Note: the PDK is modified. The flow below ran on IHP SG13G2 with a modified .lib file, in which the cells' delays, pin capacitances and power were randomly rescaled. The results are therefore not those of the original IHP SG13G2. The other PDK files (.lef, .gds, wire RC) are unchanged.

## src/rtl/iterative_shift_rotate_unit.sv

```systemverilog
// Multi-cycle shift/rotate engine: one 1-bit step per clock, result over valid/ready.
// Optional Carry_Out port enabled by defining SHIFT_CARRY_OUT_EN.
module iterative_shift_rotate_unit #(
    parameter int WIDTH = 4,
    parameter int AMT_W = 3
) (
    input  logic             clk,
    input  logic             rst,
    input  logic [WIDTH-1:0] A,
    input  logic [WIDTH-1:0] B,
    input  logic [2:0]       Sel,
    input  logic [AMT_W-1:0] Amt,
    input  logic             in_valid,
    output logic             in_ready,
    output logic [WIDTH-1:0] Out,
    output logic             out_valid,
    input  logic             out_ready
`ifdef SHIFT_CARRY_OUT_EN
    ,
    output logic             Carry_Out
`endif
);

    typedef enum logic [1:0] {
        IDLE,
        BUSY,
        DONE
    } state_t;

    state_t           state, state_nxt;
    logic [WIDTH-1:0] work_q;
    logic [WIDTH-1:0] step_val;
    logic             rot_q;
    logic             left_q;
    logic [AMT_W-1:0] cnt_q;
    logic             accept;

    assign in_ready  = (state == IDLE);
    assign out_valid = (state == DONE);
    assign Out       = work_q;
    assign accept    = in_valid && in_ready;

    // One 1-bit move of the working register, chosen by the captured opcode.
    always_comb begin
        unique case ({rot_q, left_q})
            2'b00:   step_val = {1'b0, work_q[WIDTH-1:1]};
            2'b01:   step_val = {work_q[WIDTH-2:0], 1'b0};
            2'b10:   step_val = {work_q[0], work_q[WIDTH-1:1]};
            default: step_val = {work_q[WIDTH-2:0], work_q[WIDTH-1]};
        endcase
    end

    // NOTE: every combinational output gets a default before the case, so no path leaves it unassigned and no latch is inferred.
    always_comb begin
        state_nxt = state;
        unique case (state)
            IDLE: if (accept) state_nxt = (Amt == '0) ? DONE : BUSY;
            BUSY: if (cnt_q == AMT_W'(1)) state_nxt = DONE;
            DONE: if (out_ready) state_nxt = IDLE;
            default: state_nxt = IDLE;
        endcase
    end

    // NOTE: clocked state uses non-blocking assignments so all flops update together at the edge.
    always_ff @(posedge clk) begin
        if (rst) state <= IDLE;
        else     state <= state_nxt;
    end

`ifdef SHIFT_CARRY_OUT_EN
    logic leaving_bit;
    assign leaving_bit = left_q ? work_q[WIDTH-1] : work_q[0];
`endif

    always_ff @(posedge clk) begin
        if (rst) begin
            work_q    <= '0;
            rot_q     <= 1'b0;
            left_q    <= 1'b0;
            cnt_q     <= '0;
`ifdef SHIFT_CARRY_OUT_EN
            Carry_Out <= 1'b0;
`endif
        end else if (accept) begin
            work_q    <= Sel[1] ? B : A;
            rot_q     <= Sel[2];
            left_q    <= Sel[0];
            cnt_q     <= Amt;
`ifdef SHIFT_CARRY_OUT_EN
            Carry_Out <= 1'b0;
`endif
        end else if (state == BUSY) begin
            work_q    <= step_val;
            cnt_q     <= cnt_q - 1'b1;
`ifdef SHIFT_CARRY_OUT_EN
            Carry_Out <= leaving_bit;
`endif
        end
    end

endmodule

```

## config.mk

```make
export PLATFORM = ihp-sg13g2
export DESIGN_NAME = iterative_shift_rotate_unit
export DESIGN_NICKNAME = d
export VERILOG_FILES = /design/src/rtl/iterative_shift_rotate_unit.sv
export SDC_FILE = /design/constraint.sdc
export NUM_CORES = 1
export LEC_CHECK = 0
export ABC_AREA = 1
export BUFFER_PORTS_ARGS = -buffer_cell sg13g2_buf_2
export CORE_UTILIZATION = 30
export CTS_BUF_LIST = sg13g2_buf_2 sg13g2_buf_4 sg13g2_buf_8
export CTS_CLUSTER_DIAMETER = 30
export DETAILED_ROUTE_END_ITERATION = 12
export LIB_FILES = /design/modified/sg13g2_stdcell_typ_1p20V_25C.lib
export PLACE_DENSITY = 0.57
export SLEW_MARGIN = 25
export SYNTH_ARGS = -nofsm -noshare
export SYNTH_HDL_FRONTEND = slang
export SYNTH_SLANG_ARGS = --single-unit
```

## constraint.sdc

```tcl
create_clock -name clk -period 1 [get_ports clk]
set_input_delay 0.2 -clock clk [delete_from_list [all_inputs] [get_ports clk]]
set_output_delay 0.2 -clock clk [all_outputs]
set_load 0.01 [all_outputs]
```

## ihp-sg13g2_excerpts/config.mk

```make
# From ihp-sg13g2/config.mk (excerpt)
# The design's config.mk overrides what is set with ?=.
export DONT_USE_CELLS += \
sg13g2_lgcp_1 \
sg13g2_sighold \
sg13g2_slgcp_1 \
sg13g2_dfrbp_2
export CORE_MARGIN ?= 17.5
export PLACE_DENSITY ?= 0.65
export MIN_ROUTING_LAYER    ?= Metal2
export MAX_ROUTING_LAYER    ?= Metal5
```

## ihp-sg13g2_excerpts/tech.lef

```lef
# From ihp-sg13g2/lef/sg13g2_tech.lef (excerpt)
LAYER Metal1
  TYPE ROUTING ;
  DIRECTION HORIZONTAL ;
  PITCH 0.42 ;
  WIDTH 0.16 ;
END Metal1
LAYER Metal2
  TYPE ROUTING ;
  DIRECTION VERTICAL ;
  PITCH 0.48 ;
  WIDTH 0.20 ;
END Metal2
LAYER Metal3
  TYPE ROUTING ;
  DIRECTION HORIZONTAL ;
  PITCH 0.42 ;
  WIDTH 0.20 ;
END Metal3
LAYER Metal4
  TYPE ROUTING ;
  DIRECTION VERTICAL ;
  PITCH 0.48 ;
  WIDTH 0.20 ;
END Metal4
LAYER Metal5
  TYPE ROUTING ;
  DIRECTION HORIZONTAL ;
  PITCH 0.42 ;
  WIDTH 0.20 ;
END Metal5
# From ihp-sg13g2/lef/sg13g2_stdcell.lef (excerpt)
SITE CoreSite
  CLASS CORE ;
  SIZE 0.48 BY 3.78 ;
END CoreSite
```

## ihp-sg13g2_excerpts/setRC.tcl

```tcl
# From ihp-sg13g2/setRC.tcl (excerpt)
# Resistance in kohm and capacitance in pF, per um of wire. Final timing uses extracted values instead.
set_layer_rc -layer Metal2 -resistance 2.53519E-03 -capacitance 1.69121E-04
set_layer_rc -layer Metal3 -resistance 1.54329E-03 -capacitance 1.82832E-04
set_layer_rc -layer Metal4 -resistance 6.31424E-04 -capacitance 1.66454E-04
set_layer_rc -layer Metal5 -resistance 6.84051E-04 -capacitance 8.57431E-05
set_wire_rc -signal -resistance 2.07259E-03 -capacitance 1.73072E-04
set_wire_rc -clock -resistance 2.48603E-03 -capacitance 1.44812E-04
```

## ihp-sg13g2_excerpts/modified/cells.lib

```liberty
/* modified .lib (not the original values) */
/* Excerpt of the modified library that the flow read. Cells: for some kinds of gate, the type with
   the most total area after synthesis of run 1. It also covers part of the worst setup path after
   synthesis of run 1. Some of that path's arcs have their delay table, with only the index points
   near the path's slews and loads. The other tables are samples, cut to their first index points.
   Other cells, attributes and tables are omitted. */
/* /design/modified/sg13g2_stdcell_typ_1p20V_25C.lib (modified) */
library (sg13g2_stdcell_typ_1p20V_25C) {
  delay_model : table_lookup;
  capacitive_load_unit (1,pf);
  leakage_power_unit : "1pW";
  time_unit : "1ns";
  voltage_unit : "1V";
  input_threshold_pct_fall : 50;
  input_threshold_pct_rise : 50;
  nom_voltage : 1.2;
  output_threshold_pct_fall : 50;
  output_threshold_pct_rise : 50;
  slew_lower_threshold_pct_fall : 20;
  slew_lower_threshold_pct_rise : 20;
  slew_upper_threshold_pct_fall : 80;
  slew_upper_threshold_pct_rise : 80;
  power_lut_template (POWER_7x7ds1) {
    variable_1 : input_transition_time;
    variable_2 : total_output_net_capacitance;
  }
  lu_table_template (TIMING_DELAY_7x7ds1) {
    variable_1 : input_net_transition;
    variable_2 : total_output_net_capacitance;
  }
  power_lut_template (passive_POWER_7x1ds1) {
    variable_1 : input_transition_time;
  }
  cell (sg13g2_a21oi_1) {
    area : 9.072;
    cell_leakage_power : 239.257;
    pin (Y) {
      direction : "output";
      function : "!((A1*A2)+B1)";
      max_capacitance : 0.3;
      timing () {
        related_pin : "A1";
        timing_sense : negative_unate;
        timing_type : combinational;
        cell_rise (TIMING_DELAY_7x7ds1) {
          index_1 ("0.0186, 0.0966, 0.174");
          index_2 ("0.001, 0.0234");
          values ( \
            "0.0605142, 0.230527", \
            "0.0937157, 0.272399", \
            "0.11189, 0.307603" \
          );
        }
      }
    }
    pin (A1) {
      direction : "input";
      capacitance : 0.00370712;
    }
    pin (A2) {
      direction : "input";
      capacitance : 0.00375087;
    }
    pin (B1) {
      direction : "input";
      capacitance : 0.0035403;
    }
  }
  cell (sg13g2_and2_1) {
    area : 9.072;
    pin (X) {
      direction : "output";
      function : "(A*B)";
      max_capacitance : 0.3;
      timing () {
        related_pin : "A";
        timing_sense : positive_unate;
        timing_type : combinational;
        cell_rise (TIMING_DELAY_7x7ds1) {
          index_1 ("0.0186, 0.0966");
          index_2 ("0.001, 0.0234, 0.039");
          values ( \
            "0.0550269, 0.112118, 0.148392", \
            "0.0817444, 0.139643, 0.175854" \
          );
        }
      }
    }
    pin (A) {
      direction : "input";
      capacitance : 0.00233916;
    }
    pin (B) {
      direction : "input";
      capacitance : 0.00233323;
    }
  }
  cell (sg13g2_and3_1) {
    area : 12.7008;
    cell_leakage_power : 222.926;
    pin (X) {
      direction : "output";
      function : "(A*B*C)";
      max_capacitance : 0.3;
    }
    pin (A) {
      direction : "input";
      capacitance : 0.00233286;
    }
    pin (B) {
      direction : "input";
      capacitance : 0.00231326;
    }
    pin (C) {
      direction : "input";
      capacitance : 0.00232068;
    }
  }
  cell (sg13g2_buf_2) {
    area : 9.072;
    cell_leakage_power : 230.562;
    pin (X) {
      direction : "output";
      function : "A";
      max_capacitance : 0.6;
      timing () {
        related_pin : "A";
        timing_sense : positive_unate;
        timing_type : combinational;
        cell_rise (TIMING_DELAY_7x7ds1) {
          index_1 ("0.0186, 0.0966");
          index_2 ("0.001, 0.0468, 0.078");
          values ( \
            "0.0684033, 0.153966, 0.20736", \
            "0.11408, 0.200962, 0.254297" \
          );
        }
      }
    }
    pin (A) {
      direction : "input";
      capacitance : 0.00227876;
    }
  }
  cell (sg13g2_dfrbpq_1) {
    area : 48.9888;
    cell_leakage_power : 576.883;
    pin (Q) {
      direction : "output";
      function : "IQ";
      max_capacitance : 0.3;
      timing () {
        related_pin : "CLK";
        timing_sense : non_unate;
        timing_type : rising_edge;
        cell_fall (TIMING_DELAY_7x7ds1) {
          index_1 ("0.0186, 0.0966");
          index_2 ("0.0234, 0.039");
          values ( \
            "0.2133, 0.248606", \
            "0.25179, 0.287235" \
          );
        }
      }
    }
    pin (CLK) {
      direction : "input";
      capacitance : 0.00240962;
      internal_power () {
        rise_power (passive_POWER_7x1ds1) {
          index_1 ("0.0186, 0.0966, 0.174");
          values ( \
            "0.00784323, 0.00756895, 0.0075877" \
          );
        }
      }
    }
    pin (D) {
      direction : "input";
      capacitance : 0.00123507;
    }
    pin (RESET_B) {
      direction : "input";
      capacitance : 0.00442539;
    }
    ff (IQ,IQN) {
      clear : "RESET_B'";
      clocked_on : "CLK";
      next_state : "D";
    }
  }
  cell (sg13g2_inv_1) {
    area : 5.4432;
    cell_leakage_power : 71.8236;
    pin (Y) {
      direction : "output";
      function : "!(A)";
      max_capacitance : 0.3;
      timing () {
        related_pin : "A";
        timing_sense : negative_unate;
        timing_type : combinational;
        cell_rise (TIMING_DELAY_7x7ds1) {
          index_1 ("0.0186, 0.0966, 0.174");
          index_2 ("0.001, 0.0234");
          values ( \
            "0.0180969, 0.0747093", \
            "0.0350534, 0.112094", \
            "0.0435242, 0.141706" \
          );
        }
      }
    }
    pin (A) {
      direction : "input";
      capacitance : 0.00298215;
    }
  }
  cell (sg13g2_nand2_1) {
    area : 7.2576;
    cell_leakage_power : 103.994;
    pin (Y) {
      direction : "output";
      function : "!(A*B)";
      max_capacitance : 0.3;
      timing () {
        related_pin : "A";
        timing_sense : negative_unate;
        timing_type : combinational;
        cell_rise (TIMING_DELAY_7x7ds1) {
          index_1 ("0.0186, 0.0966");
          index_2 ("0.001, 0.0234");
          values ( \
            "0.0288519, 0.110313", \
            "0.0555061, 0.164482" \
          );
        }
        cell_fall (TIMING_DELAY_7x7ds1) {
          index_1 ("0.0186, 0.0966");
          index_2 ("0.001, 0.0234, 0.039");
          values ( \
            "0.0382896, 0.15766, 0.238611", \
            "0.0672226, 0.210311, 0.292325" \
          );
        }
      }
      internal_power () {
        related_pin : "B";
        rise_power (POWER_7x7ds1) {
          index_1 ("0.0186, 0.0966, 0.174");
          index_2 ("0.001, 0.0234");
          values ( \
            "0.00216751, 0.00233145", \
            "0.001998, 0.00218019", \
            "0.00212727, 0.00211166" \
          );
        }
      }
    }
    pin (A) {
      direction : "input";
      capacitance : 0.00317452;
    }
    pin (B) {
      direction : "input";
      capacitance : 0.00327593;
    }
  }
  cell (sg13g2_nor2_1) {
    area : 7.2576;
    cell_leakage_power : 182.432;
    pin (Y) {
      direction : "output";
      function : "!(A+B)";
      max_capacitance : 0.3;
      internal_power () {
        related_pin : "B";
        rise_power (POWER_7x7ds1) {
          index_1 ("0.0186, 0.0966, 0.174");
          index_2 ("0.001, 0.0234, 0.039");
          values ( \
            "0.00165321, 0.00196243, 0.00196429", \
            "0.00159147, 0.00177497, 0.00180125", \
            "0.00170552, 0.0017586, 0.00177269" \
          );
        }
      }
    }
    pin (A) {
      direction : "input";
      capacitance : 0.00377044;
    }
    pin (B) {
      direction : "input";
      capacitance : 0.00361963;
    }
  }
  cell (sg13g2_nor2_2) {
    area : 10.8864;
    pin (Y) {
      direction : "output";
      function : "!(A+B)";
      max_capacitance : 0.3;
      timing () {
        related_pin : "A";
        timing_sense : negative_unate;
        timing_type : combinational;
        cell_rise (TIMING_DELAY_7x7ds1) {
          index_1 ("0.0186, 0.0966");
          index_2 ("0.001, 0.0234, 0.039");
          values ( \
            "0.0449098, 0.121071, 0.172778", \
            "0.07151, 0.156064, 0.208678" \
          );
        }
      }
    }
    pin (A) {
      direction : "input";
      capacitance : 0.00719612;
    }
    pin (B) {
      direction : "input";
      capacitance : 0.00694936;
    }
  }
  cell (sg13g2_o21ai_1) {
    area : 9.072;
    cell_leakage_power : 159.566;
    pin (Y) {
      direction : "output";
      function : "!((A1+A2)*B1)";
      max_capacitance : 0.3;
      timing () {
        related_pin : "A1";
        timing_sense : negative_unate;
        timing_type : combinational;
        cell_rise (TIMING_DELAY_7x7ds1) {
          index_1 ("0.0186, 0.0966, 0.174");
          index_2 ("0.001, 0.0234");
          values ( \
            "0.0989254, 0.330968", \
            "0.141115, 0.378927", \
            "0.168548, 0.419972" \
          );
        }
      }
    }
    pin (A1) {
      direction : "input";
      capacitance : 0.0030344;
    }
    pin (A2) {
      direction : "input";
      capacitance : 0.00300654;
    }
    pin (B1) {
      direction : "input";
      capacitance : 0.00288867;
    }
  }
  cell (sg13g2_or3_1) {
    area : 12.7008;
    cell_leakage_power : 138.992;
    pin (X) {
      direction : "output";
      function : "(A+B+C)";
      max_capacitance : 0.3;
      timing () {
        related_pin : "A";
        timing_sense : positive_unate;
        timing_type : combinational;
        cell_rise (TIMING_DELAY_7x7ds1) {
          index_1 ("0.0186, 0.0966, 0.174");
          index_2 ("0.001, 0.0234, 0.039");
          values ( \
            "0.0529362, 0.108402, 0.144244", \
            "0.0864624, 0.142251, 0.178061", \
            "0.109256, 0.16594, 0.201718" \
          );
        }
      }
    }
    pin (A) {
      direction : "input";
      capacitance : 0.00311308;
    }
    pin (B) {
      direction : "input";
      capacitance : 0.00303316;
    }
    pin (C) {
      direction : "input";
      capacitance : 0.0028837;
    }
  }
  cell (sg13g2_tiehi) {
    area : 7.2576;
    cell_leakage_power : 72.002;
    pin (L_HI) {
      direction : "output";
      function : "1";
    }
  }
}
```

(results with the modified .lib)
Yosys cells after proc, flatten, opt, wreduce, memory -nomap -nowiden:

Index checks and enable logic that the tools add are counted.

* output and inout port bits: 6
* logic and storage cells: 31
* bits in registers: 11

* $add $sub $neg: 1
* equality and inequality tests: 8
* reduce and logical (&&, ||, !) cells: 6
* multiplexer cells: 11

Operator list (number)
* two-way mux 4 bit: 3
* one-hot mux 4 bit (3 select lines): 1
* two-way mux 2 bit: 4
* two-way mux 3 bit: 2
* one-hot mux 2 bit (3 select lines): 1
* equality test 2 x 1 -> 1 bit (second input constant): 2
* equality test 2 bit (second input constant): 2
* zero test 2 bit: 2
* != test 2 x 1 -> 1 bit (second input constant): 2
* equality test 3 x 1 -> 1 bit (second input constant): 1
* zero test 3 bit: 1
* AND reduction 3 bit: 1
* subtractor 3 x 1 -> 3 bit (second input constant): 1
* != test 2 bit (second input constant): 1
* nonzero test 2 bit: 1
* logical AND 1 bit: 1

Longest topological paths before layout:

Gate-level depths: netlist of run 1.

* depth in word-level cells: 4
* gate-level depth with buffers: 7
* depth with buffers taken out: 7

Worst setup path before layout of run 1:

No wires, ideal clock.

* kind: register -> register
* start: register state[1]
* end: register work_q[0] (netlist: Out[0])
* slack: 0.118 ns
* data required time: 0.883 ns
* arrival: 0.765 ns
* cell stages (with the launch flop): 7
* buffers on the path: 0
* setup time: 0.117 ns
* cell sequence: dfrbpq_1 nor2_2 nand2_2 nand2_2 nand2_1 nand2_1 and2_1

* longest elaborated chain between the ends: 3
* elaborated cells between the ends (all ways): 5

Ends and longest elaborated chain
* start, declared: line 30 `state_t state, state_nxt;`
* start signal, assigned: line 67 `else state <= state_nxt;`
* zero test 2 bit *: line 38 `assign in_ready = (state == IDLE);`
* net in_ready: line 14 `output logic in_ready,`
* logical AND 1 bit *: line 41 `assign accept = in_valid && in_ready;`
* two-way mux 4 bit / nonzero test 2 bit (equally long branches)
* end signal, assigned: line 85 `work_q <= Sel[1] ? B : A;`
* end signal, assigned: line 93 `work_q <= step_val;`
* end, declared: line 31 `logic [WIDTH-1:0] work_q;`

The timed path passes the listed nets; every way through them passes the cells marked *.
A chain may end at the register's enable or synchronous reset.

Worst setup path in the final report of run 1:

* start: register state[0]
* end: register work_q[1] (netlist: Out[1])

* longest elaborated chain between the ends: 3
* elaborated cells between the ends (all ways): 5

Ends and longest elaborated chain (line)
* zero test 2 bit: 38
* logical AND 1 bit: 41
* two-way mux 4 bit / nonzero test 2 bit (equally long branches)

Parallel ways exist; a longest one is shown, timed or not.

Cells and area after synthesis of run 1, for the excerpt's cell types:

Instances and area
* dfrbpq_1: number 11, area of all instances 538.9 um2
* nand2_1: number 22, area of all instances 159.7 um2
* nor2_1: number 13, area of all instances 94.3 um2
* inv_1: number 13, area of all instances 70.8 um2
* and3_1: number 5, area of all instances 63.5 um2
* a21oi_1: number 6, area of all instances 54.4 um2
* nor2_2: number 4, area of all instances 43.5 um2
* or3_1: number 3, area of all instances 38.1 um2
* o21ai_1: number 4, area of all instances 36.3 um2
* and2_1: number 2, area of all instances 18.1 um2
* buf_2: number 1, area of all instances 9.1 um2
* tiehi: number 1, area of all instances 7.3 um2
* other types (10): number 21, area of all instances 197.8 um2
* total: number 106, area of all instances 1331.8 um2

Worst setup path after synthesis of run 1, arc by arc:

No wires, ideal clock.

* kind: register -> register
* clock arrival at the launching flip-flop: 0.0000 ns

Arc by arc
* dfrbpq_1: pins CLK->Q, edge in and out rise->fall, input transition 0.0000 ns, fanout 4, load 0.0242 pF, cell delay 0.2059 ns, output arrival 0.2059 ns
* nor2_2: pins A->Y, edge in and out fall->rise, input transition 0.0827 ns, fanout 2, load 0.0162 pF, cell delay 0.1233 ns, output arrival 0.3292 ns
* nand2_2: pins A->Y, edge in and out rise->fall, input transition 0.1022 ns, fanout 7, load 0.0354 pF, cell delay 0.1802 ns, output arrival 0.5095 ns
* nand2_2: pins B->Y, edge in and out fall->rise, input transition 0.1561 ns, fanout 1, load 0.0032 pF, cell delay 0.0803 ns, output arrival 0.5898 ns
* nand2_1: pins A->Y, edge in and out rise->fall, input transition 0.0570 ns, fanout 1, load 0.0031 pF, cell delay 0.0650 ns, output arrival 0.6548 ns
* nand2_1: pins A->Y, edge in and out fall->rise, input transition 0.0478 ns, fanout 1, load 0.0023 pF, cell delay 0.0443 ns, output arrival 0.6991 ns
* and2_1: pins A->X, edge in and out rise->rise, input transition 0.0480 ns, fanout 1, load 0.0012 pF, cell delay 0.0657 ns, output arrival 0.7648 ns

* arrival: 0.7648 ns
* data required time: 0.8828 ns
* slack: 0.1180 ns

(results with the modified .lib)
==> results of run 1 <==
## layout make-up
| cell class | instances | area share (%) |
|---|---|---|
| Clock buffer | 4 | 2.14 |
| Inverter | 15 | 5.25 |
| Multi-Input combinational cell | 77 | 40.2 |
| Sequential cell | 11 | 32.2 |
| Tie cell | 11 | 4.72 |
| Timing Repair Buffer | 30 | 15.5 |
## worst max-delay path, delay by kind of cell, from the launching register on
kind	cells	cell delay, ns
buffers and inverters	2	0.21
DFF	1	0.24
and+or+nand+nor	4	0.38
## metrics by stage
| step | setup TNS (ns) | hold WS [ns] | worst slack, ns |
|---|---|---|---|
| after global placement | 0 | 0.361 | 0.0513 |
| after CTS | 0 | 0.212 | 0.0208 |
| after global routing | -0.0498 | 0.215 | -0.0200 |
| final | 0 | 0.223 | 0.0683 |
| after detailed placement | 0 | 0.370 | 0.0341 |
| after floorplan | 0 | 0.312 | 0.118 |
## kinds of logic (layout without fill, tap and decap cells)
kind of cell / Yosys count / in the layout / share of synthesized area, %
simple gates: 66 / 66 / 43.2
compound gates: 11 / 11 / 7.90
flops: 11 / 11 / 40.5
other cells: 1 / 11 / 0.545
buf+inv: 17 / 49 / 7.90
## state kept, by name, summed over array words and instances (netlist names)
register  flops
rot_q         1
cnt_q         3
state         2
left_q        1
Out           4
## cells in the mapped netlist (all sizes together)
cell type	n
dfrbpq	11
or3	3
nor2b	4
inv	15
and2	2
nand3	4
and3	5
nand2b	1
a21oi	7
nor2	17
or2	1
buf	2
tiehi	1
nand2	24
o21ai	4
nor3	5
## repair_timing
action                     CTS  global route
hold buffers                 0             0
setup endpoints to repair    1            11
setup buffers                1             5
gates resized for setup      0             3
pin swaps                    1             2
## worst max path at each step
stage,from,depth (start not counted),to
4_1_cts,state[1],6,Out[1]
3_5_place_dp,state[1],6,Out[1]
6_report,state[0],6,Out[1]
5_1_grt,state[0],6,Out[1]
3_3_place_gp,state[1],6,Out[0]
2_1_floorplan,state[1],6,Out[0]
## power by group through the flow
stage / Clock [uW] / Sequential (uW) / Combinational, uW
3_5_place_dp: 0 / 508 / 224
2_1_floorplan: 0 / 502 / 149
6_report: 165 / 501 / 237
3_3_place_gp: 0 / 506 / 224
4_1_cts: 174 / 498 / 227
5_1_grt: 195 / 506 / 271
## metal layers
layer   wire (um)  part of all wire, %  vias up  track usage (%)
Metal5          7                 0.26        -                0
Metal4         38                  1.4        2                0
Metal3       1100                   40       10             5.92
Metal2       1580                   58      293             9.77
Metal1          -                    -      414                -
## cell usage in the layout, fill, tap and decap left out
cell | netlist | routed
nor2_1 | 13 | 13
and3_1 | 5 | 5
buf_2 | 1 | 29
dfrbpq_1 | 11 | 8
and2_1 | 2 | 2
inv_4 | 1 | 1
inv_1 | 13 | 13
nor3_1 | 5 | 5
nor2_2 | 4 | 4
dfrbpq_2 | 0 | 3
o21ai_1 | 4 | 4
a21oi_2 | 1 | 1
buf_1 | 1 | 5
nand2_1 | 22 | 22
nand2b_1 | 1 | 1
a21oi_1 | 6 | 6
inv_2 | 1 | 1
tiehi | 1 | 11
or2_1 | 1 | 1
or3_1 | 3 | 3
nand2_2 | 2 | 2
nor2b_1 | 4 | 4
nand3_1 | 4 | 4
==> results.py, run 1 <==
metrics = {
    "run_status": {
        "status": "finished, final reports clean",
    },
    "placed_design": {
        "place_area_mm2": 0.00160,
        "io_buffers": 23,
        "dp.cells": 138,
        "place_hpwl_um": 2180,
        "gp_congestion": 0.486,
    },
    "floorplanning": {
        "core_area_mm2": 0.00426,
        "die_x_um": 102,
        "die_area_mm2": 0.0103,
        "fp.dieH_um": 102,
        "row_count": 17,
        "start_util_pct": 31.3,
        "ios": 24,
        "tap_cells": 0,
    },
    "finish": {
        "multi_input_area_um2": 680,
        "num_antenna_cells": 0,
        "seq_area_um2": 544,
        "fill_cells": 283,
        "area_growth_pct": 27.1,
        "postLayoutCoreUtil_pct": 39.8,
        "nets": 167,
        "finalNonFillerCells": 148,
        "drive_gt1_share_pct": 27.7,
        "post-route-cell-area_mm2": 0.00169,
    },
    "logic_synthesis": {
        "yosys-top-cells-area": "dfrbpq_1, nand2_1, nor2_1",
        "syn_avg_cell_area_um2": 12.6,
        "ys_ff_latch": 11,
        "syn_inst": 106,
        "yosysTopAreaCellShare_pct": 40.5,
        "seq_area_frac_synth_pct": 40.5,
        "ys.warnings.count": 1,
        "syn_area_mm2": 0.00133,
        "synth.distinct_cells": 22,
        "yosys.area.top_type": "dfrbpq_1",
    },
    "critical_path": {
        "worstPathRequired_ns": 1.09,
        "r2r_start": "state[0]",
        "crit_chain": "inv_1 -> nor2_2 -> buf_1 -> nand3_1 -> and3_1 -> nor2_2",
        "critPathMostFrequentCell": "nor2_2",
        "critical-path-slowest-cell": "dfrbpq_2",
        "cp.arrival_ns": 1.02,
        "ff2ff_path_depth": 6,
        "start_kind": "register",
        "cp_max_fo": 5,
        "reg2reg_to": "Out[1]",
        "slowest_delay_ns": 0.24,
        "worst-setup-path-type": "reg2reg",
        "r2r_slack_ns": 0.07,
        "worstSetupEndpointType": "register",
    },
    "sta": {
        "skew_ns": 0.00566,
        "hold_viol_final": 0,
        "fmax_mhz": 1070,
        "final.period_utilization_pct": 93.2,
        "slew_headroom_pct": 93.9,
        "worst_pin_slew_ns": 0.154,
        "fin_crit_ns": 0.932,
        "setup_violations": 0,
        "drv_fanout": 0,
        "slew_viol_final": 0,
    },
    "min_path": {
        "hold-path-endpoint": "left_q",
        "min_path_type": "in2reg",
        "worstHoldStart": "Sel[0]",
        "min_path_cells": 3,
    },
    "route": {
        "ant_nets": 0,
        "via_per_inst": 4.86,
        "via_count": 719,
        "wl_um": 2720,
        "dr.pass1.iters": 4,
        "drc": 0,
        "avgRoutedWirePerCell_um": 18.4,
        "drt_iter0_markers": 45,
    },
    "clocking": {
        "numClockSinks": 11,
        "numCtsBuffers": 3,
        "h-tree-depth": 1,
        "clock-root-buffer": "buf_2",
        "clockBufferDepth": 2,
        "path_clk_slew_ns": 0.08,
        "clk_latency_ns": 0.21,
        "cts_tree": "built",
    },
    "global_route": {
        "grt-ovfl-total": 0,
        "grt_max_degree": 9,
        "grt_pass1_wl_um": 4310,
        "first_global_vias": 720,
        "antenna_found_initial": 0,
        "grt_util_all_layers_pct": 3.79,
    },
    "power": {
        "ir_drop_mv": 3.32,
        "cellLeakagePower_uw": 0.208,
        "report.power.total_uw": 903,
        "clkPwrFrac_pct": 18.2,
        "power.internal_uw": 639,
        "p_switching_uw": 264,
        "power_density_mw_per_mm2": 533,
        "seqPwrFrac_pct": 55.5,
        "swShare_pct": 29.2,
        "pwr-share-comb_pct": 26.3,
    },
    "run": {
        "cap_violations": 0,
    },
}
Note: power is estimated with default switching activity, not from simulation.
==> run 2, diff against run 1 <==
--- a/config.mk
+++ b/config.mk
@@ -12,7 +12,6 @@
 export CTS_CLUSTER_DIAMETER = 30
 export DETAILED_ROUTE_END_ITERATION = 12
 export LIB_FILES = /design/modified/sg13g2_stdcell_typ_1p20V_25C.lib
-export PLACE_DENSITY = 0.57
 export SLEW_MARGIN = 25
 export SYNTH_ARGS = -nofsm -noshare
 export SYNTH_HDL_FRONTEND = slang
(results with the modified .lib)
==> run 2 against run 1 <==
  * Clock power is 2% higher
  * Non-clock buffer count up 1
  * Register-to-register slack about the same
  * Sequential cell count unchanged
  * Clock skew is 0.0026 ns lower
  * Combinational power barely moved
  * Highest routed layer is now Metal4
==> results.py, run 2 (synthesis results as in run 1) <==
metrics = {
    "run_status": {
        "status": "finished, final reports clean",
    },
    "run": {
        "cap_violations": 0,
    },
    "clocking": {
        "clk_latency_ns": 0.21,
        "cts_tree": "built",
        "h-tree-depth": 1,
        "clockBufferDepth": 2,
        "numCtsBuffers": 3,
        "path_clk_slew_ns": 0.09,
        "clock-root-buffer": "buf_2",
        "numClockSinks": 11,
    },
    "finish": {
        "area_growth_pct": 27.2,
        "final_cell_mix": "buf_2, nand2_1, inv_1, nor2_1, tiehi",
        "largest_reg_flops": 4,
        "num_antenna_cells": 0,
        "final_common_cell": "buf_2",
        "drive_gt1_share_pct": 25.5,
        "nets": 168,
    },
    "sta": {
        "fmax_mhz": 1070,
        "fin_crit_ns": 0.931,
        "skew_ns": 0.00308,
        "slew_viol_final": 0,
        "drv_fanout": 0,
        "setup_violations": 0,
        "fin_hold_ws_ns": 0.209,
        "fin_tns_setup_ns": 0,
        "hold_viol_final": 0,
        "worst_pin_slew_ns": 0.189,
        "slew_headroom_pct": 92.5,
        "final.period_utilization_pct": 93.1,
    },
    "floorplanning": {
        "ios": 24,
        "row_count": 17,
        "fp.dieH_um": 102,
        "die_x_um": 102,
        "tap_cells": 0,
        "start_util_pct": 31.3,
        "core_area_mm2": 0.00426,
        "die_area_mm2": 0.0103,
    },
    "critical_path": {
        "critical-path-slowest-cell": "dfrbpq_2",
        "cp_max_fo": 5,
        "cp.arrival_ns": 1.02,
        "worstPathRequired_ns": 1.09,
        "slowest_delay_ns": 0.24,
        "r2r_slack_ns": 0.07,
        "start_kind": "register",
        "crit_chain": "buf_1 -> a21oi_2 -> inv_1 -> nand2_1 -> and3_1 -> nor2_1",
        "worstSetupEndpointType": "register",
        "worst-setup-path-type": "reg2reg",
    },
    "route": {
        "dr.pass1.iters": 3,
        "wl_um": 2800,
        "ant_nets": 0,
        "avgRoutedWirePerCell_um": 18.8,
        "drt-metal2-wl_um": 1720,
        "wl_metal4_um": 19,
        "drt_iter0_markers": 26,
        "via_per_inst": 4.90,
        "route.metal3.wl_um": 1060,
        "via_count": 730,
        "drc": 0,
    },
    "power": {
        "cellLeakagePower_uw": 0.208,
        "seqPwrFrac_pct": 54.9,
        "swShare_pct": 29.9,
        "power.internal_uw": 636,
        "power_density_mw_per_mm2": 536,
        "pwr-share-comb_pct": 26.4,
        "report.power.total_uw": 908,
        "ir_drop_mv": 3.32,
        "clkPwrFrac_pct": 18.7,
        "p_switching_uw": 271,
    },
    "global_route": {
        "grt-ovfl-total": 0,
        "grt_util_all_layers_pct": 3.91,
        "grt_pass1_wl_um": 4540,
        "first_global_vias": 747,
        "antenna_found_initial": 0,
        "grt_max_degree": 9,
    },
    "min_path": {
        "min_path_type": "in2reg",
    },
    "placed_design": {
        "gp_congestion": 0.480,
        "place_hpwl_um": 2260,
        "io_buffers": 23,
    },
}
## run 2: path summary, 6_finish.rpt
path              cells past startpoint      from        to
hold reg to reg                       2     rot_q     rot_q
setup reg to reg                      6  state[1]  cnt_q[2]
hold / removal                        3    Sel[2]     rot_q
setup / recovery                      6  state[1]  cnt_q[2]
## run 2: power groups by stage
stage               registers (uW)  clock network, uW  logic, uW
finish                         499                169        240
global route                   503                191        273
CTS                            499                174        231
detailed placement             509                  0        228
global placement               506                  0        223
floorplan                      502                  0        149
## run 2: area by class of cell
type | count | area, um2
flip-flops and latches | 11 | 543
repair buffers | 31 | 267
multi-input cells | 77 | 680
clock buffers | 4 | 36.3
inverters | 15 | 88.9
fillers | 290 | 2560
tie cells | 11 | 79.8
## run 2: what timing repair did
item,4_1_cts,5_1_grt
setup buffers,1,5
endpoints found under the setup margin,2,11
hold endpoints to repair,0,0
pin swaps,1,3
hold buffers,0,0
resized for setup,0,2
## run 2: metal layers
metal	global-route usage [%]	part of all wire [%]	vias up
Metal5	0	0	-
Metal4	0	0.68	0
Metal3	5.26	38	6
Metal2	11.2	61	306
Metal1	-	-	418
## run 2: through the flow
stage               cell area, um2  std cells  util, %  worst slack (ns)
floorplan                     1400        116        -             0.118
global route                  1690        149     39.8          -0.00423
CTS                           1650        144     38.9           0.00729
global placement              1610        139     37.9            0.0514
detailed placement            1610        139     37.9            0.0253
finish                        1690        149     39.8            0.0693
## run 2: worst max-delay path: cells and delay by family (launching register included)
| kind | cells | cell delay, ns |
|---|---|---|
| compound gates | 1 | 0.14 |
| buf+inv | 2 | 0.22 |
| simple gates | 3 | 0.22 |
| flops | 1 | 0.24 |
==> run 3, diff against run 2 <==
--- a/config.mk
+++ b/config.mk
@@ -7,11 +7,14 @@
 export LEC_CHECK = 0
 export ABC_AREA = 1
 export BUFFER_PORTS_ARGS = -buffer_cell sg13g2_buf_2
+export CELL_PAD_IN_SITES_DETAIL_PLACEMENT = 2
+export CELL_PAD_IN_SITES_GLOBAL_PLACEMENT = 2
 export CORE_UTILIZATION = 30
 export CTS_BUF_LIST = sg13g2_buf_2 sg13g2_buf_4 sg13g2_buf_8
 export CTS_CLUSTER_DIAMETER = 30
 export DETAILED_ROUTE_END_ITERATION = 12
 export LIB_FILES = /design/modified/sg13g2_stdcell_typ_1p20V_25C.lib
+export PLACE_DENSITY_LB_ADDON = 0.1
 export SLEW_MARGIN = 25
 export SYNTH_ARGS = -nofsm -noshare
 export SYNTH_HDL_FRONTEND = slang
(results with the modified .lib)
==> run 3 against run 2 <==
  * Combinational power rose by 7%
  * Critical path type unchanged
  * Final area up 1.6%
  * Critical endpoint is now Out[0]
  * Largest cell class unchanged
  * Global-route usage is 1.2 points higher
  * Highest routed layer unchanged
  * Fmax grew 1.9%
==> results.py, run 3 (synthesis results as in run 1) <==
metrics = {
    "run_status": {
        "status": "finished, final reports clean",
    },
    "clocking": {
        "h-tree-depth": 1,
        "clock-root-buffer": "buf_2",
        "numClockSinks": 11,
        "path_clk_slew_ns": 0.09,
        "numCtsBuffers": 3,
        "clk_latency_ns": 0.21,
        "cts_tree": "built",
        "clockBufferDepth": 2,
        "cts_hold_buf": 0,
    },
    "power": {
        "report.power.total_uw": 925,
        "power_density_mw_per_mm2": 537,
        "p_switching_uw": 281,
        "swShare_pct": 30.3,
        "ir_drop_mv": 5.91,
        "pwr-share-comb_pct": 27.7,
        "power.internal_uw": 644,
        "cellLeakagePower_uw": 0.199,
        "seqPwrFrac_pct": 54.2,
        "clkPwrFrac_pct": 18.0,
    },
    "route": {
        "drc": 0,
        "ant_nets": 0,
        "via_per_inst": 4.85,
        "dr.pass1.iters": 4,
        "route.metal3.wl_um": 1400,
        "dr.max_layer_used": "Metal4",
        "drt_iter0_markers": 46,
        "avgRoutedWirePerCell_um": 22.7,
        "wl_um": 3420,
        "drt-metal2-wl_um": 2020,
        "via_count": 732,
        "wl_metal4_um": 5,
    },
    "critical_path": {
        "cp_max_fo": 4,
        "cp_num_cells": 7,
        "critical-path-slowest-cell": "dfrbpq_2",
        "worst-path-buf-inv": 1,
        "cp.arrival_ns": 1.01,
        "reg2reg_to": "Out[0]",
        "worstPathRequired_ns": 1.10,
        "r2r_slack_ns": 0.09,
        "crit_path_start": "state[1]",
        "ff2ff_path_depth": 7,
        "worst-setup-path-type": "reg2reg",
        "start_kind": "register",
        "worstSetupEndpoint": "Out[0]",
        "r2r_start": "state[1]",
        "worstSetupEndpointType": "register",
        "slowest_delay_ns": 0.24,
        "crit_chain": "nor2_2 -> nand2_2 -> buf_2 -> nand2_2 -> nand2_1 -> nand2_1 -> and2_1",
        "cp_top_family": "simple AND/OR/NAND/NOR gates",
    },
    "floorplanning": {
        "die_area_mm2": 0.0103,
        "row_count": 17,
        "fp.dieH_um": 102,
        "die_x_um": 102,
        "core_area_mm2": 0.00426,
        "ios": 24,
        "tap_cells": 0,
        "start_util_pct": 31.3,
    },
    "sta": {
        "rsz0062_at_grt": "false",
        "slew_headroom_pct": 93.8,
        "final.period_utilization_pct": 91.3,
        "setup_violations": 0,
        "hold_viol_final": 0,
        "fmax_mhz": 1090,
        "drv_fanout": 0,
        "slew_viol_final": 0,
        "skew_ns": 0.0112,
        "worst_pin_slew_ns": 0.156,
        "fin_hold_ws_ns": 0.214,
        "fin_crit_ns": 0.913,
    },
    "run": {
        "cap_violations": 0,
    },
    "finish": {
        "num_antenna_cells": 0,
        "final_common_cell": "buf_2",
        "area_growth_pct": 29.3,
        "nets": 170,
        "drive_gt1_share_pct": 27.8,
        "largest_reg_flops": 4,
        "final_cell_mix": "buf_2, nand2_1, inv_1, nor2_1, tiehi",
    },
    "min_path": {
        "min_path_cells": 2,
        "min_path_type": "in2reg",
        "worstHoldStart": "rst",
    },
    "global_route": {
        "grt_util_all_layers_pct": 5.13,
        "grt_max_degree": 9,
        "first_global_vias": 881,
        "antenna_found_initial": 0,
        "grt_pass1_wl_um": 5780,
        "grt-ovfl-total": 0,
    },
    "placed_design": {
        "place_hpwl_um": 2820,
        "gp_congestion": 0.466,
        "io_buffers": 23,
    },
}
[run 3: cell types whose count changed in the layout (fill, tap and decap cells not counted)]
cell      delta
buf_2        +2
buf_1        -1
buf_4        +1
dfrbpq_1     -1
dfrbpq_2     +1
[run 3: power by group through the flow]
stage	registers, uW	clock network (uW)	logic, uW
after floorplan	502	0	149
after global placement	507	0	236
after detailed placement	509	0	245
after CTS	499	173	260
after global routing	506	188	298
final	502	167	256
[run 3: worst min path at each step]
stage          endpoint  slack (ns)
4_1_cts           rot_q        0.21
5_1_grt          Out[2]        0.22
3_5_place_dp      rot_q        0.37
3_3_place_gp      rot_q        0.34
6_report         Out[2]        0.21
2_1_floorplan    Out[3]        0.31
[run 3: metrics by stage]
| step | std cells | area, um2 | TNS [ns] | setup WS, ns | utilization, % |
|---|---|---|---|---|---|
| 2_1_floorplan | 116 | 1400 | 0 | 0.118 | - |
| 3_3_place_gp | 141 | 1630 | -0.00408 | -0.00209 | 38.2 |
| 3_5_place_dp | 141 | 1630 | -0.0577 | -0.0345 | 38.2 |
| 4_1_cts | 151 | 1710 | 0 | 0.0277 | 40.2 |
| 5_1_grt | 151 | 1720 | 0 | 0.000506 | 40.5 |
| 6_report | 151 | 1720 | 0 | 0.0866 | 40.5 |
[run 3: worst reg2reg max path, delay by kind of cell, from the launching register on]
family | cells | stage delay [ns]
flops | 1 | 0.24
buf+inv | 1 | 0.12
simple gates | 6 | 0.46
[run 3: metal layers]
| layer | track usage (%) | up-vias |
|---|---|---|
| Metal5 | 0 | - |
| Metal4 | 0 | 0 |
| Metal3 | 7.74 | 2 |
| Metal2 | 13.6 | 310 |
| Metal1 | - | 420 |
[run 3: what timing repair did]
action                                  4_1_cts  5_1_grt
pin swaps                                     2        1
resized for setup                             0        4
setup buffers                                 6        0
endpoints found under the setup margin        7       10
[run 3: cell type report]
class	instances	area, um2
clock buffers	4	36.3
tie cells	11	79.8
fillers	324	2530
repair buffers	33	292
inverters	15	88.9
flip-flops and latches	11	544
multi-input cells	77	680
